===== src/rtl/ids_lab01_pkg.sv =====
// Shared definitions for the lab-01 button conditioner: per-channel FSM
// state encoding and the default debounce parameters.
package ids_lab01_pkg;

    typedef enum logic [1:0] {
        ST_LO      = 2'd0,
        ST_WAIT_HI = 2'd1,
        ST_HI      = 2'd2,
        ST_WAIT_LO = 2'd3
    } state_t;

    // 10 ms at 50 MHz
    localparam int DEFAULT_DEBOUNCE_CYC = 500000;
    localparam int DEFAULT_CNT_W        = 20;

endpackage


===== src/rtl/ids_lab01_debounce_ch.sv =====
// One button channel: two-flop synchronizer, stability counter, four-state
// debounce FSM, registered level and registered one-cycle edge strobes.
module ids_lab01_debounce_ch
    import ids_lab01_pkg::*;
#(
    parameter int DEBOUNCE_CYC = DEFAULT_DEBOUNCE_CYC,
    parameter int CNT_W        = DEFAULT_CNT_W
) (
    input  logic clk,
    input  logic rst_n,
    input  logic raw,
    output logic level,
    output logic rise,
    output logic fall
);

    localparam logic [CNT_W-1:0] CNT_LAST = CNT_W'(DEBOUNCE_CYC - 1);
    localparam logic [CNT_W-1:0] CNT_ONE  = CNT_W'(1);

    logic             s1;
    logic             s2;
    state_t           state;
    logic [CNT_W-1:0] cnt;

    // NOTE: sequential state uses non-blocking assignments so every flop
    // samples pre-edge values; blocking here would collapse s1/s2 into one.
    always_ff @(posedge clk or negedge rst_n) begin
        if (!rst_n) begin
            s1 <= 1'b0;
            s2 <= 1'b0;
        end else begin
            s1 <= raw;
            s2 <= s1;
        end
    end

    // Strobes default low every cycle so they can only ever be one cycle wide.
    always_ff @(posedge clk or negedge rst_n) begin
        if (!rst_n) begin
            state <= ST_LO;
            cnt   <= '0;
            level <= 1'b0;
            rise  <= 1'b0;
            fall  <= 1'b0;
        end else begin
            rise <= 1'b0;
            fall <= 1'b0;
            case (state)
                ST_LO: begin
                    if (s2) begin
                        if (DEBOUNCE_CYC == 1) begin
                            state <= ST_HI;
                            level <= 1'b1;
                            rise  <= 1'b1;
                        end else begin
                            state <= ST_WAIT_HI;
                            cnt   <= CNT_ONE;
                        end
                    end
                end
                ST_WAIT_HI: begin
                    if (!s2) begin
                        state <= ST_LO;
                        cnt   <= '0;
                    end else if (cnt == CNT_LAST) begin
                        state <= ST_HI;
                        cnt   <= '0;
                        level <= 1'b1;
                        rise  <= 1'b1;
                    end else begin
                        cnt <= cnt + CNT_ONE;
                    end
                end
                ST_HI: begin
                    if (!s2) begin
                        if (DEBOUNCE_CYC == 1) begin
                            state <= ST_LO;
                            level <= 1'b0;
                            fall  <= 1'b1;
                        end else begin
                            state <= ST_WAIT_LO;
                            cnt   <= CNT_ONE;
                        end
                    end
                end
                ST_WAIT_LO: begin
                    if (s2) begin
                        state <= ST_HI;
                        cnt   <= '0;
                    end else if (cnt == CNT_LAST) begin
                        state <= ST_LO;
                        cnt   <= '0;
                        level <= 1'b0;
                        fall  <= 1'b1;
                    end else begin
                        cnt <= cnt + CNT_ONE;
                    end
                end
                default: begin
                    state <= ST_LO;
                    cnt   <= '0;
                end
            endcase
        end
    end

endmodule


===== src/rtl/ids_lab01_btn_conditioner.sv =====
// Lab board push-button conditioner: two identical, independent debounce
// channels mapping raw buttons C and D to clean levels and edge strobes.
module ids_lab01_btn_conditioner
    import ids_lab01_pkg::*;
#(
    parameter int DEBOUNCE_CYC = DEFAULT_DEBOUNCE_CYC,
    parameter int CNT_W        = DEFAULT_CNT_W
) (
    input  logic clk,
    input  logic rst_n,
    input  logic btn_c_raw,
    input  logic btn_d_raw,
    output logic c,
    output logic d,
    output logic c_rise,
    output logic c_fall,
    output logic d_rise,
    output logic d_fall
);

    ids_lab01_debounce_ch #(
        .DEBOUNCE_CYC (DEBOUNCE_CYC),
        .CNT_W        (CNT_W)
    ) u_ch_c (
        .clk   (clk),
        .rst_n (rst_n),
        .raw   (btn_c_raw),
        .level (c),
        .rise  (c_rise),
        .fall  (c_fall)
    );

    ids_lab01_debounce_ch #(
        .DEBOUNCE_CYC (DEBOUNCE_CYC),
        .CNT_W        (CNT_W)
    ) u_ch_d (
        .clk   (clk),
        .rst_n (rst_n),
        .raw   (btn_d_raw),
        .level (d),
        .rise  (d_rise),
        .fall  (d_fall)
    );

endmodule

===== config.mk =====
export PLATFORM = asap7
export DESIGN_NAME = ids_lab01_btn_conditioner
export DESIGN_NICKNAME = d
export VERILOG_FILES = /design/src/rtl/ids_lab01_pkg.sv /design/src/rtl/ids_lab01_debounce_ch.sv /design/src/rtl/ids_lab01_btn_conditioner.sv
export SDC_FILE = /design/constraint.sdc
export NUM_CORES = 1
export LEC_CHECK = 0
export ABC_CLOCK_PERIOD_IN_PS = 386
export BUFFER_PORTS_ARGS = -buffer_cell BUFx4_ASAP7_75t_R
export CAP_MARGIN = 10
export CORE_MARGIN = 2
export CORE_UTILIZATION = 49
export CORNER = TC
export CTS_BUF_LIST = BUFx8_ASAP7_75t_R
export DETAILED_ROUTE_END_ITERATION = 8
export GPL_TIMING_DRIVEN = 0
export PLACE_DENSITY = 0.68
export SLEW_MARGIN = 20
export SYNTH_ARGS = -nofsm -noshare
export SYNTH_HDL_FRONTEND = slang
export SYNTH_SLANG_ARGS = --single-unit

===== constraint.sdc =====
# times in ps, capacitances in fF
create_clock -name clk -period 386 [get_ports clk]
set_clock_uncertainty 10 [all_clocks]
set_input_delay 57.9 -clock clk [delete_from_list [all_inputs] [get_ports clk]]
set_output_delay 57.9 -clock clk [all_outputs]
set_load 5 [all_outputs]

Word-level counts from Yosys, hierarchy flattened:

Cells that the tools add are included.

* register bits after elaboration: 54

* multiplexer cells: 46
* $add $sub $neg: 2
* equal/unequal tests: 24
* reduce and logical (&&, ||, !) cells: 10

Operator list (count)
* two-way mux 20 bit: 10
* case mux 20 bit (4 select lines): 2
* adder 20 x 1 -> 20 bit (second input constant): 2
* equality test 20 x 19 -> 1 bit (second input constant): 2
* two-way mux 2 bit: 12
* two-way mux 1 bit: 18
* inequality test 2 x 1 -> 1 bit (second input constant): 8
* case mux 2 bit (4 select lines): 2
* AND reduction 5 bit: 2
* equality test 2 bit (second input constant): 4
* inequality test 2 bit (second input constant): 4
* AND reduction 4 bit: 2
* inequality test 3 x 1 -> 1 bit (second input constant): 2
* inequality test 3 bit (second input constant): 2
* equality test 2 x 1 -> 1 bit (second input constant): 2
* zero test 2 bit: 2
* case mux 1 bit (2 select lines): 2
* AND reduction 2 bit: 2
* nonzero test 2 bit: 2

Depth between registers and ports, before layout:

Gate-level depths: netlist of run 1.

* depth in word-level cells: 4
* gate-level depth with buffers: 7

Modules after synthesis:

From an unflattened synthesis of run 1, not the netlist that was laid out.

* cell total of the unflattened synthesis: 276
* area total of the unflattened synthesis: 41.101 um^2

Modules (own cells, without submodules)
* ids_lab01_debounce_ch (u_ch_c): seq. area each 10.235 um^2, cells an instance 141, instances 1, area an instance 20.718 um^2
* ids_lab01_debounce_ch (u_ch_d): seq. area each 10.235 um^2, cells an instance 135, instances 1, area an instance 20.383 um^2

Worst setup path before layout of run 1:

OpenSTA, ideal clock, no wires.

* path type: register to register
* from: register u_ch_c.cnt[5]
* to: register u_ch_c.cnt[14]
* path buffers: 0
* library setup time: 18.5 ps
* arrival: 298.2 ps
* data required time: 357.5 ps
* cell stages (with the launch flop): 6
* path slack: 59.3 ps
* cells stage by stage: DFFASRHQNx1 OR4x2 OR5x1 OR4x1 XOR2x2 AND2x4

* longest elaborated chain between the ends: 4

RTL lines
* start, declared: RTL line ids_lab01_debounce_ch.sv:23 `logic [CNT_W-1:0] cnt;`
* start signal, assigned: RTL line ids_lab01_debounce_ch.sv:71 `cnt <= cnt + CNT_ONE;`
* start signal, assigned: RTL line ids_lab01_debounce_ch.sv:96 `cnt <= cnt + CNT_ONE;`
* adder 20 x 1 -> 20 bit / equality test 20 x 19 -> 1 bit (equally long branches)
* two-way mux 20 bit *: RTL line ids_lab01_debounce_ch.sv:65, ids_lab01_debounce_ch.sv:90
* two-way mux 20 bit (on tied branches): RTL line ids_lab01_debounce_ch.sv:87, ids_lab01_debounce_ch.sv:62
* case mux 20 bit (4 select lines) *: RTL line ids_lab01_debounce_ch.sv:48 `case (state)`

Mark *: on every way between the ends. The rest lies on a longest branch, timed or not.
A chain may end at the register's enable or synchronous reset.

Final worst setup path of run 1:

* from: register u_ch_c.cnt[5]
* to: register u_ch_c.cnt[17]

Same word-level chain as after synthesis.

==> results of run 1 <==
report_power, final:
part           leakage [nW]  internal [mW]  switching (mW)
Combinational          20.7        0.00695          0.0144
Clock                  1.58         0.0493          0.0590
Sequential             7.91          0.100         0.00423
Total                  30.2          0.157          0.0777
area by class of cell:
class,count,share of cell area
Sequential cell,54,0.453
Clock buffer,5,0.0194
Tie cell,54,0.0523
Timing Repair Buffer,9,0.0203
Buffer,5,0.00807
Clock inverter,3,0.00678
Tap cell,64,0.0413
Multi-Input combinational cell,165,0.375
Inverter,24,0.0232
placed cells by master, fill, tap and decap left out, drive strengths merged, types with 8 or more instances in the layout:
cell,Yosys,final
DFFASRHQN,54,54
TIEHI,1,54
AND3,33,33
INV,24,27
NAND2,22,22
BUF,5,19
AND2,15,15
OR3,12,12
OR4,12,12
AO21,10,10
OAI21,9,9
NOR2,8,8
path summary, 6_finish.rpt:
kind | depth (start not counted) | to | from
max in group asynchronous | 1 | u_ch_c.cnt[10] | rst_n
min in group asynchronous | 1 | u_ch_d.level | rst_n
setup / recovery | 5 | u_ch_c.cnt[17] | u_ch_c.cnt[5]
hold reg to reg | 1 | u_ch_d.s2 | u_ch_d.s1
setup reg to reg | 5 | u_ch_c.cnt[17] | u_ch_c.cnt[5]
hold / removal | 1 | u_ch_d.s1 | btn_d_raw
worst register-to-register path, delay by kind of cell, from the launching register on:
family / cells / stage delay (ps)
xor+xnor: 1 / 40
flops: 1 / 77
simple gates: 4 / 203
state kept, by name (all words and copies together) (netlist names):
register,cells
u_ch_c.cnt,20
u_ch_d.cnt,20
u_ch_c.state,2
u_ch_d.state,2
u_ch_c.fall,1
u_ch_c.level,1
u_ch_c.rise,1
u_ch_c.s1,1
u_ch_c.s2,1
u_ch_d.fall,1
u_ch_d.level,1
u_ch_d.rise,1
u_ch_d.s1,1
u_ch_d.s2,1
layer usage:
| metal | global-route usage | routed length (microns) | vias to the layer above | part of all wire |
|---|---|---|---|---|
| M1 | - | - | 943 | - |
| M2 | 0.0870 | 214 | 1338 | 0.39 |
| M3 | 0.0924 | 294 | 49 | 0.54 |
| M4 | 0.0115 | 21 | 15 | 0.039 |
| M5 | 0.0118 | 13 | 0 | 0.024 |
| M6 | 0 | 0 | 0 | 0 |
| M7 | 0 | 0 | - | 0 |
kinds of logic after synthesis:
kind of cell              Yosys count
and+or+nand+nor                   121
DFF                                54
AOI/OAI and AO/OA                  30
buffers and inverters              29
xor gates and xnor gates           14
other                               1
stage by stage:
stage                     hold WS, ps  setup WS [ps]  std cells  total power, mW  area [sq um]
after floorplan                  26.7           59.3        302            0.123          41.2
after global placement           37.0           46.5        375            0.129          44.0
after detailed placement         38.4           47.7        375            0.129          44.0
after CTS                        3.33           41.9        383            0.236          45.2
after global routing             2.10           35.3        383            0.243          45.2
final                            4.19           39.9        383            0.234          45.2
==> results by stage, run 1 <==
Synthesis:
- The main flop type after synthesis is DFFASRHQNx1_ASAP7_75t_R.
- For this run, the number of Yosys warnings is 1.
- In this run, synthesis produced a sequential element count of 54.
- A synthesized cell averages 0.156 sq um.
- The number of different library cells in the post-synthesis netlist is 29.
- The sequential cell area fraction in the yosys report is 0.527.
- The async set or reset register ratio after synthesis is 1.00.
- Of the total synthesized cell area, the portion taken by AND, OR, NAND and NOR gates is 0.293.
- The dominant cell type by area after synthesis is DFFASRHQNx1_ASAP7_75t_R.
- The most numerous cell in the Yosys netlist is DFFASRHQNx1_ASAP7_75t_R.
- The post-synthesis share of cell area spent on full adders, half adders and majority gates is 0.
- The share of synthesized area in the top cell type comes to 0.527.
- The dominant combinational cell family by area after synthesis is simple AND/OR/NAND/NOR gates.
- By area the synthesized netlist is led by DFFASRHQNx1_ASAP7_75t_R (53%), AND3x1_ASAP7_75t_R (6.8%), NAND2x1_ASAP7_75t_R (5.0%).
- After synthesis the cells add up to 38.9 sq um.
- The share of the synthesized area in compound gates (AO/OA/AOI/OAI) is 0.0851.
- The share of the synthesized netlist area taken by xor and xnor gates is 0.0578.
- The number of instances in the synthesized netlist is 249.
- Ranked by instance count, the synthesized netlist is headed by DFFASRHQNx1_ASAP7_75t_R (54), AND3x1_ASAP7_75t_R (30), INVx1_ASAP7_75t_R (24), NAND2x1_ASAP7_75t_R (22), AND2x2_ASAP7_75t_R (13).

Die:
- The full die area is 167 sq um.
- The starting density of the core is 0.511.
- From bottom edge to top edge, the die measures 12.9 microns.
- The die is 12.9 microns wide.
- The standard cell core area is 76.0 sq um.
- In this run the count of I/O pins placed on the die edge is 10.
- The total number of placement rows is 32.

Finish:
- The area used by multi-input combinational logic is 16.9 sq um.
- The number of antenna cells inserted is 0.
- The sequential cells in the finished layout cover a total of 20.5 sq um.
- The final layout contains 322 nets.
- For this run, the share of the core covered by cells in the final layout is 0.594.
- The filler cells instantiated in the layout total 377.
- The area growth from synthesis to layout is 16.2%.
- The share of post-route cells with drive strength above 1 is 0.210.

STA:
- The minimum period implied by the final worst setup slack is 346 ps.
- The number of max-slew violations in the final report came to 0.
- Headroom to the max-slew limit came out at 0.570.
- The number of hold violations in the final report is 0.
- The maximum clock frequency is 2890 MHz.
- In the final timing run, aggregate negative setup slack is 0 ps.
- The portion of the clock cycle consumed by the worst path in the final layout is 0.897.
- The total of endpoints with negative setup slack in the final report is 0.
- The actual transition at the worst max-transition pin is 138 ps.
- Setup repair after global routing left no endpoint under its margin.

Status:
- The run finished with clean final reports.

Power and ir drop:
- IR analysis of the VDD net gives a maximum drop of 1.85 mV.
- The static leakage power is 30.2 nW.
- The power per cell area is 5190 nW/um^2.

CTS:
- For this design, the CTS-stage hold fixing added 0 buffers.
- In this run the clock root is driven by a BUFx8_ASAP7_75t_R.
- Post-CTS repair changed the size of 0 cells.
- The clock tree synthesis step divided the H-tree into 2 levels.
- The number of setup buffers added after CTS is 0.
- Clock-pin slew was measured on the worst setup and hold paths at 20 ps.
- The clock tree from TritonCTS is built.
- The total clock buffers created by CTS is 5.
- The insertion delay to the later sink of the worst-skew pair is 50 ps.
- No sink is reached through more buffers than the 2 on the longest clock path.
- Clock tree synthesis found a total of 54 sinks.

Routing:
- The first-pass detailed-route iteration total is 2.
- The residual DRC count is 0.
- The DRC marker count from the first detailed-route iteration is 42.
- The total number of vias is 2345.
- The remaining number of nets flagged by the antenna check after routing is 0.
- The per-cell via count in the routed design is 6.12.
- The routed length per placed instance is 1.42 microns.
- The total length of routed wires is 544 microns.

Job:
- The max-capacitance violation count is 0.

Place:
- After legalization and detailed placement, the total HPWL measured 398 microns.
- The number of port buffers is 9.
- Routability-driven placement finished with a final weighted congestion of 0.548.

Critical path:
- The register-to-register setup slack is 40 ps.
- The worst setup path is launched from a register.
- The startpoint-to-endpoint class of the critical path is register to register.
- The largest individual stage delay along the critical path comes from the cell DFFASRHQNx1_ASAP7_75t_R.
- The highest fanout seen on the critical path is 6.
- The total buffers and inverters traversed by the critical path is 0.
- STA classifies the critical path endpoint as a register.
- The required time of the critical path is 410 ps.
- The maximum cell stage delay along the critical path is 77 ps.
- The cell type group with the largest total delay on the critical path is simple AND/OR/NAND/NOR gates.
- For the worst setup path, the data arrival time is 370 ps.
- The signal on the critical path passes through OR4x2 -> OR5x1 -> OR4x1 -> XOR2x2 -> AND2x4.

Global routing:
- The wire length of the first global-routing pass is 945 microns.
- The global router's overall resource usage is 0.0419.
- The total overflow left after global routing is 0.
- Entering global routing, the biggest net connects 55 pins.
- The via count of the first global-routing pass was 2193.

Min path:
- The worst hold path belongs to the class primary input to register.
Power figures use the tool's default switching activity.
==> run 2: changes to the inputs <==
--- a/config.mk
+++ b/config.mk
@@ -12,10 +12,13 @@
 export CORE_UTILIZATION = 49
 export CORNER = TC
 export CTS_BUF_LIST = BUFx8_ASAP7_75t_R
+export CTS_CLUSTER_DIAMETER = 40
 export DETAILED_ROUTE_END_ITERATION = 8
 export GPL_TIMING_DRIVEN = 0
 export PLACE_DENSITY = 0.68
 export SLEW_MARGIN = 20
 export SYNTH_ARGS = -nofsm -noshare
 export SYNTH_HDL_FRONTEND = slang
+export SYNTH_HIERARCHICAL = 1
+export SYNTH_MINIMUM_KEEP_SIZE = 0
 export SYNTH_SLANG_ARGS = --single-unit
==> results by stage, run 2 <==
Power and ir drop:
- The combinational share of power is 0.107.
- The power per cell area is 5260 nW/um^2.
- The worst-case IR drop observed on VDD is 2.43 mV.
- For this design the total switching power over the nets is 0.0761 mW.
- The design draws 0.250 mW.
- The cell-internal power is 0.174 mW.
- The proportion of total power due to net switching is 0.305.
- Of the total power, the clock network draws 0.474.
- In this run the static leakage power is 33.0 nW.
- The share of total power dissipated in sequential elements is 0.419.

Synthesis:
- The post-synthesis area per instance is 0.149 sq um.
- By area the synthesized netlist is led by DFFASRHQNx1_ASAP7_75t_R (50%), AND3x1_ASAP7_75t_R (4.9%), INVx1_ASAP7_75t_R (4.2%).
- The number of different library cells in the post-synthesis netlist is 33.
- In the synthesized netlist, the cells that appear most often are DFFASRHQNx1_ASAP7_75t_R (54), INVx1_ASAP7_75t_R (39), AND3x1_ASAP7_75t_R (23), NAND2x1_ASAP7_75t_R (19), OR3x1_ASAP7_75t_R (17).
- The number of instances in the synthesized netlist is 276.
- The total of flip-flops plus latches after synthesis is 54.
- In the synthesized netlist the async set-or-reset flop fraction comes to 1.00.
- Yosys printed 34 warnings.
- The main flop type after synthesis is DFFASRHQNx1_ASAP7_75t_R.
- The share of the Yosys chip area taken by registers is 0.498.
- The dominant cell type by area after synthesis is DFFASRHQNx1_ASAP7_75t_R.
- After synthesis the cells add up to 41.1 sq um.
- Of the post-synthesis cell area, the dominant cell type holds 0.498.
- The most numerous cell in the Yosys netlist is DFFASRHQNx1_ASAP7_75t_R.

CTS:
- In this run, CTS created clock tree buffers numbering 5.
- The number of setup buffers added after CTS is 0.
- The clock passes through at most 2 buffers.
- Clock tree synthesis selected as its root buffer the cell BUFx8_ASAP7_75t_R.
- The insertion delay to the later sink of the worst-skew pair is 50 ps.
- The number of gates resized after CTS was 0.
- The clock-pin slew reported for the worst setup and hold paths after clock tree synthesis is 20 ps.
- The clock drives 54 sinks.
- TritonCTS built the clock tree.
- For this design, the CTS-stage hold fixing added 0 buffers.
- CTS built an H-tree with a depth of 2.

STA:
- Setup repair after global routing left no endpoint under its margin.
- The portion of the clock cycle consumed by the worst path in the final layout is 0.885.
- The worst-case headroom to the max-slew limit is 0.597.
- The accumulated negative setup slack is 0 ps.
- The final critical-path setup slack is 44.2 ps.
- The number of max-slew violations in the final report is 0.
- Setup violations remaining at the end of the flow were counted as 0.
- The actual transition at the worst max-transition pin is 129 ps.
- The clock period could shrink to 342 ps.
- The number of hold violations in the final report is 0.
- The maximum clock frequency is 2930 MHz.

Critical path:
- The worst setup path is captured at a register.
- The startpoint-to-endpoint class of the critical path is register to register.
- The critical path launch point type is a register.
- On the worst path, the slowest cell contributes a delay of 80 ps.
- The master of the slowest instance on the critical path is DFFASRHQNx1_ASAP7_75t_R.
- The critical path goes through OR5x1 -> OR4x2 -> BUFx6f -> OR4x1 -> NAND2x1 -> AND3x2.
- The required time of the critical path is 409 ps.
- Data on the critical path arrives at its endpoint at 365 ps.
- The highest fanout seen on the critical path is 10.

Min path:
- The path type of the worst min-delay path is primary input to register.

Die:
- In this run the vertical extent of the chip is 13.2 microns.
- The overall die width is 13.2 microns.
- The standard cell core area is 80.8 sq um.
- The full die area is 173 sq um.
- The starting density of the core is 0.508.
- The total number of placement rows is 33.
- The I/O pin total is 10.

Finish:
- The filler cells instantiated in the layout total 431.
- The top cell types in the final layout, fill and taps aside, are DFFASRHQNx1_ASAP7_75t_R (54), TIEHIx1_ASAP7_75t_R (54), INVx1_ASAP7_75t_R (39), AND3x1_ASAP7_75t_R (23), NAND2x1_ASAP7_75t_R (19).
- Across the whole layout, storage elements account for 20.5 sq um.
- Of the cells placed in the final design, the portion with a size suffix greater than 1 is 0.197.
- Once layout is complete, the cells apart from fillers number 411.
- The number of antenna cells inserted is 0.
- The area used by multi-input combinational logic is 17.9 sq um.
- At the end of the flow, the number of nets in the layout was 348.
- In the final layout, the registers with the most flip-flops are u_ch_c/cnt: 20 flops, u_ch_d/cnt: 20 flops.
- The area growth from synthesis to layout is 15.7%.

Global routing:
- The first global-routing pass estimated 1110 microns of wire.
- The global router's overall resource usage is 0.0460.
- The via count of the first global-routing pass is 2490.
- Entering global routing, the biggest net connects 55 pins.
- The leftover overflow at the end of global routing is 0.

Routing:
- Across all layers, the routed design uses 2650 vias.
- Using the TritonRoute via totals, the vias-per-cell ratio works out to 6.45.
- The final layout contains routed wiring with a total length of 637 microns.
- The count of nets left with antenna violations once routing finished came out at 0.
- The routed length per placed instance is 1.55 microns.
- The detailed router finished its first iteration with 68 violations.
- The first detailed-routing pass took 2 iterations.
- In the routed design, unresolved DRC markers number 0.

Place:
- Before CTS, the worst setup slack after placement is 47.2 ps.
- Including well taps, the total number of placed cells is 403.
- At the end of routability-driven placement, the weighted congestion stood at 0.543.
- Port buffering added 9 buffers.
- The post-DP HPWL is 448 microns.

Job:
- The tool flagged a number of max-cap violations equal to 0.

Status:
- The flow ran to the end, and the final reports show no timing, DRC or antenna violations.
-- run 2: changes by cell type in the layout (fill, tap and decap cells not counted), sizes merged, moves of 3 or more --
cell   previous run  this run
AND2             15         9
AND3             33        27
AO21             10        13
AO221             0         3
BUF              19        25
INV              27        40
NAND2            22        19
OR2               3         7
OR3              12        17
XOR2              7         4
-- run 2: per-stage QoR --
stage | util | instance area [sq um] | hold WS, ps
after floorplan | - | 43.4 | 26.7
after global placement | 0.572 | 46.2 | 36.7
after detailed placement | 0.572 | 46.2 | 37.1
after CTS | 0.588 | 47.5 | 4.55
after global routing | 0.588 | 47.5 | 2.54
final | 0.588 | 47.5 | 4.09
-- run 2: worst max-delay path: cells and delay by family, from the launching register on --
family	cells	cell delay, ps
and+or+nand+nor	5	205
buffers and inverters	1	27
DFF	1	80
-- run 2: cell families (layout without fill, tap and decap cells) --
logic type | Yosys count | after routing | synth area share
AO/OA/AOI/OAI | 37 | 37 | 0.0993
XOR/XNOR | 11 | 11 | 0.0433
buffers and inverters | 48 | 65 | 0.0646
flip-flops | 54 | 54 | 0.498
other | 2 | 54 | 0.00213
AND/OR/NAND/NOR | 124 | 124 | 0.293
-- run 2: path summary, 6_finish.rpt --
path	to	startpoint	depth (start not counted)	slack, ps
max	u_ch_c/cnt[14]	u_ch_c/cnt[1]	6	44
max reg2reg	u_ch_c/cnt[14]	u_ch_c/cnt[1]	6	44
max in group asynchronous	u_ch_c/s2	rst_n	1	313
min	u_ch_c/s1	btn_c_raw	1	4
min in group asynchronous	u_ch_d/cnt[15]	rst_n	1	18
min reg2reg	u_ch_c/s2	u_ch_c/s1	1	36
-- run 2: layout make-up --
cell class | count | share of cell area
buffer | 9 | 0.0199
timing repair buffer | 9 | 0.0193
clock buffer | 7 | 0.0258
tap | 66 | 0.0405
tie | 54 | 0.0497
multi-input combinational | 172 | 0.376
inverter | 39 | 0.0359
clock inverter | 1 | 0.00215
sequential | 54 | 0.431
-- run 2: metal layers --
metal	GRT usage	wire length, microns
M2	0.0990	248
M7	0	0
M4	0.0117	30
M6	0	0
M3	0.102	352
M5	0.00760	6
-- run 2: power groups by stage --
stage / sequential [mW] / clock [mW] / combinational (mW)
floorplan: 0.107 / 0 / 0.0208
global placement: 0.108 / 0 / 0.0264
detailed placement: 0.108 / 0 / 0.0265
CTS: 0.105 / 0.120 / 0.0266
global route: 0.105 / 0.126 / 0.0284
finish: 0.105 / 0.119 / 0.0266
==> run 3: changes to the inputs <==
--- a/config.mk
+++ b/config.mk
@@ -8,6 +8,8 @@
 export ABC_CLOCK_PERIOD_IN_PS = 386
 export BUFFER_PORTS_ARGS = -buffer_cell BUFx4_ASAP7_75t_R
 export CAP_MARGIN = 10
+export CELL_PAD_IN_SITES_DETAIL_PLACEMENT = 1
+export CELL_PAD_IN_SITES_GLOBAL_PLACEMENT = 1
 export CORE_MARGIN = 2
 export CORE_UTILIZATION = 49
 export CORNER = TC
@@ -15,7 +17,7 @@
 export CTS_CLUSTER_DIAMETER = 40
 export DETAILED_ROUTE_END_ITERATION = 8
 export GPL_TIMING_DRIVEN = 0
-export PLACE_DENSITY = 0.68
+export PLACE_DENSITY_LB_ADDON = 0.1
 export SLEW_MARGIN = 20
 export SYNTH_ARGS = -nofsm -noshare
 export SYNTH_HDL_FRONTEND = slang
==> results by stage, run 3 (synthesis gave the netlist of run 2 again) <==
Status:
- The run finished with clean final reports.

Die:
- The floorplan has 33 rows.
- The overall die width is 13.2 microns.
- The floorplan step set the die height to 13.2 microns.
- The starting density of the core is 0.508.
- The full die area is 173 sq um.
- 10 I/O pins were placed.
- The standard cell core area is 80.8 sq um.

Finish:
- The number of antenna diodes in the final layout is 0.
- In the layout the commonest cells are DFFASRHQNx1_ASAP7_75t_R (54), TIEHIx1_ASAP7_75t_R (54), INVx1_ASAP7_75t_R (39), AND3x1_ASAP7_75t_R (23), NAND2x1_ASAP7_75t_R (19).
- Fill cells in the final layout number 556.
- The area growth from synthesis to layout is 15.2%.
- After the last flow step, the layout net total stands at 348.
- The area used by multi-input combinational logic is 17.9 sq um.
- The share of the core filled with cells is 0.586.
- The largest registers in the layout are u_ch_c/cnt: 20 flops, u_ch_d/cnt: 20 flops.
- The share of post-route cells with drive strength above 1 is 0.197.
- The sequential standard cell area is 20.5 sq um.

STA:
- The portion of the clock cycle consumed by the worst path in the final layout is 0.888.
- The clock period could shrink to 343 ps.
- The total of endpoints with negative setup slack in the final report is 0.
- The number of max-slew violations in the final report is 0.
- The actual transition at the worst max-transition pin is 140 ps.
- The worst-case headroom to the max-slew limit is 0.563.
- Setup repair after global routing left no endpoint under its margin.
- The number of hold violations in the final report is 0.
- After routing, the total negative slack on setup checks comes to 0 ps.
- The maximum clock frequency is 2920 MHz.

Critical path:
- The worst setup path is of the register to register kind.
- The required time of the critical path is 409 ps.
- The type of destination of the critical path is a register.
- STA classifies the critical path startpoint as a register.
- The worst path arrival time is 366 ps.
- The highest fanout seen on the critical path is 10.

Routing:
- The first TritonRoute pass finished after 4 iterations.
- In the final routing, the length of wire on M2 measures 259 microns.
- The per-cell via count in the routed design is 6.54.
- For this block, the initial DRC count from the detailed router was 47.
- The total length of routed wires is 710 microns.
- Dividing the detail-routed wire length by the instance count gives 1.73 microns.
- Wire segments on M3 add up to 399 microns in the final route.
- The remaining number of nets flagged by the antenna check after routing is 0.
- For this run, design rule violations remaining after detail routing come to 0.
- Wire segments on M4 add up to 36 microns in the final route.
- Across all layers, the routed design uses 2689 vias.

Global routing:
- Across every metal layer, demand over resource in global routing totals 0.0510.
- The via count of the first global-routing pass came to 2635.
- Global routing finished with a remaining overflow of 0.
- The first global-routing pass estimated 1200 microns of wire.
- The largest net degree at the start of global routing is 55.

Place:
- At the end of routability-driven placement, the weighted congestion stood at 0.548.
- The post-DP HPWL is 524 microns.
- During placement, the flow inserted port buffers numbering 9.

CTS:
- The clock reaches the later pin of the worst-skew pair after 50 ps.
- For this design, the sink count on the clock tree is 54.
- The clock-pin slew reported for the worst setup and hold paths after clock tree synthesis is 20 ps.
- Buffers inserted to repair hold after CTS numbered 0.
- The number of setup buffers added after CTS is 0.
- The number of resized instances in the post-cts repair step is 0.
- The largest buffer count on any clock path is 2.
- The clock tree from TritonCTS is built.
- Clock tree synthesis inserted a total of 5 buffers.
- The tree is rooted in a BUFx8_ASAP7_75t_R.
- The H-tree depth is 2.

Power and ir drop:
- VDD sags by at most 1.65 mV.
- Overall power consumption after layout is estimated at 0.237 mW.
- The power per cell area is 5010 nW/um^2.
- For this design the static power due to leakage is 32.7 nW.

Job:
- Max-cap violations in this run came to 0.

Min path:
- The path type of the worst min-delay path is primary input to register.
==> run 3: area by class of cell <==
type | instances | area share
tie cells | 54 | 0.0499
inverters | 39 | 0.0360
well taps | 66 | 0.0407
clock inverters | 3 | 0.00524
flip-flops and latches | 54 | 0.432
plain buffers | 9 | 0.0200
multi-input cells | 172 | 0.378
repair buffers | 9 | 0.0194
clock buffers | 5 | 0.0185
==> run 3: power breakdown <==
group | internal (mW) | switching (mW) | total (mW) | leakage (nW)
logic | 0.00985 | 0.0171 | 0.0270 | 23.3
registers | 0.101 | 0.00423 | 0.105 | 7.92
clock network | 0.0481 | 0.0573 | 0.105 | 1.48
==> run 3: critical path: stages (launching register included) <==
cell                     delay (ps)
DFFASRHQNx1_ASAP7_75t_R          81
OR5x1_ASAP7_75t_R                61
OR4x2_ASAP7_75t_R                58
BUFx6f_ASAP7_75t_R               27
OR4x1_ASAP7_75t_R                44
NAND2x1_ASAP7_75t_R              13
AND3x2_ASAP7_75t_R               29
==> run 3: layer usage <==
layer  vias to the layer above  share of wire  global-route usage
M1                        1030              -                   -
M2                        1555           0.36               0.101
M3                          87           0.56               0.119
M4                          17          0.051              0.0112
M5                           0          0.023              0.0124
M6                           0              0                   0
M7                           -              0                   0
==> run 3: path summary, 6_finish.rpt <==
check / from / endpoint / slack, ps / cells after the start
min in group asynchronous: rst_n / u_ch_d/level / 15 / 1
setup reg to reg: u_ch_c/cnt[1] / u_ch_c/cnt[14] / 43 / 6
max in group asynchronous: rst_n / u_ch_d/cnt[16] / 310 / 1
hold reg to reg: u_ch_d/s1 / u_ch_d/s2 / 37 / 1
setup / recovery: u_ch_c/cnt[1] / u_ch_c/cnt[14] / 43 / 6
hold / removal: btn_c_raw / u_ch_c/s1 / 5 / 1
==> run 3: through the flow <==
step | instance area, sq um | setup WS (ps) | cells | hold WS, ps
floorplan | 43.4 | 63.2 | 328 | 26.7
global placement | 46.2 | 48.7 | 403 | 36.8
detailed placement | 46.2 | 47.5 | 403 | 37.6
CTS | 47.3 | 45.0 | 411 | 3.93
global route | 47.3 | 34.2 | 411 | 2.09
finish | 47.3 | 43.4 | 411 | 4.57
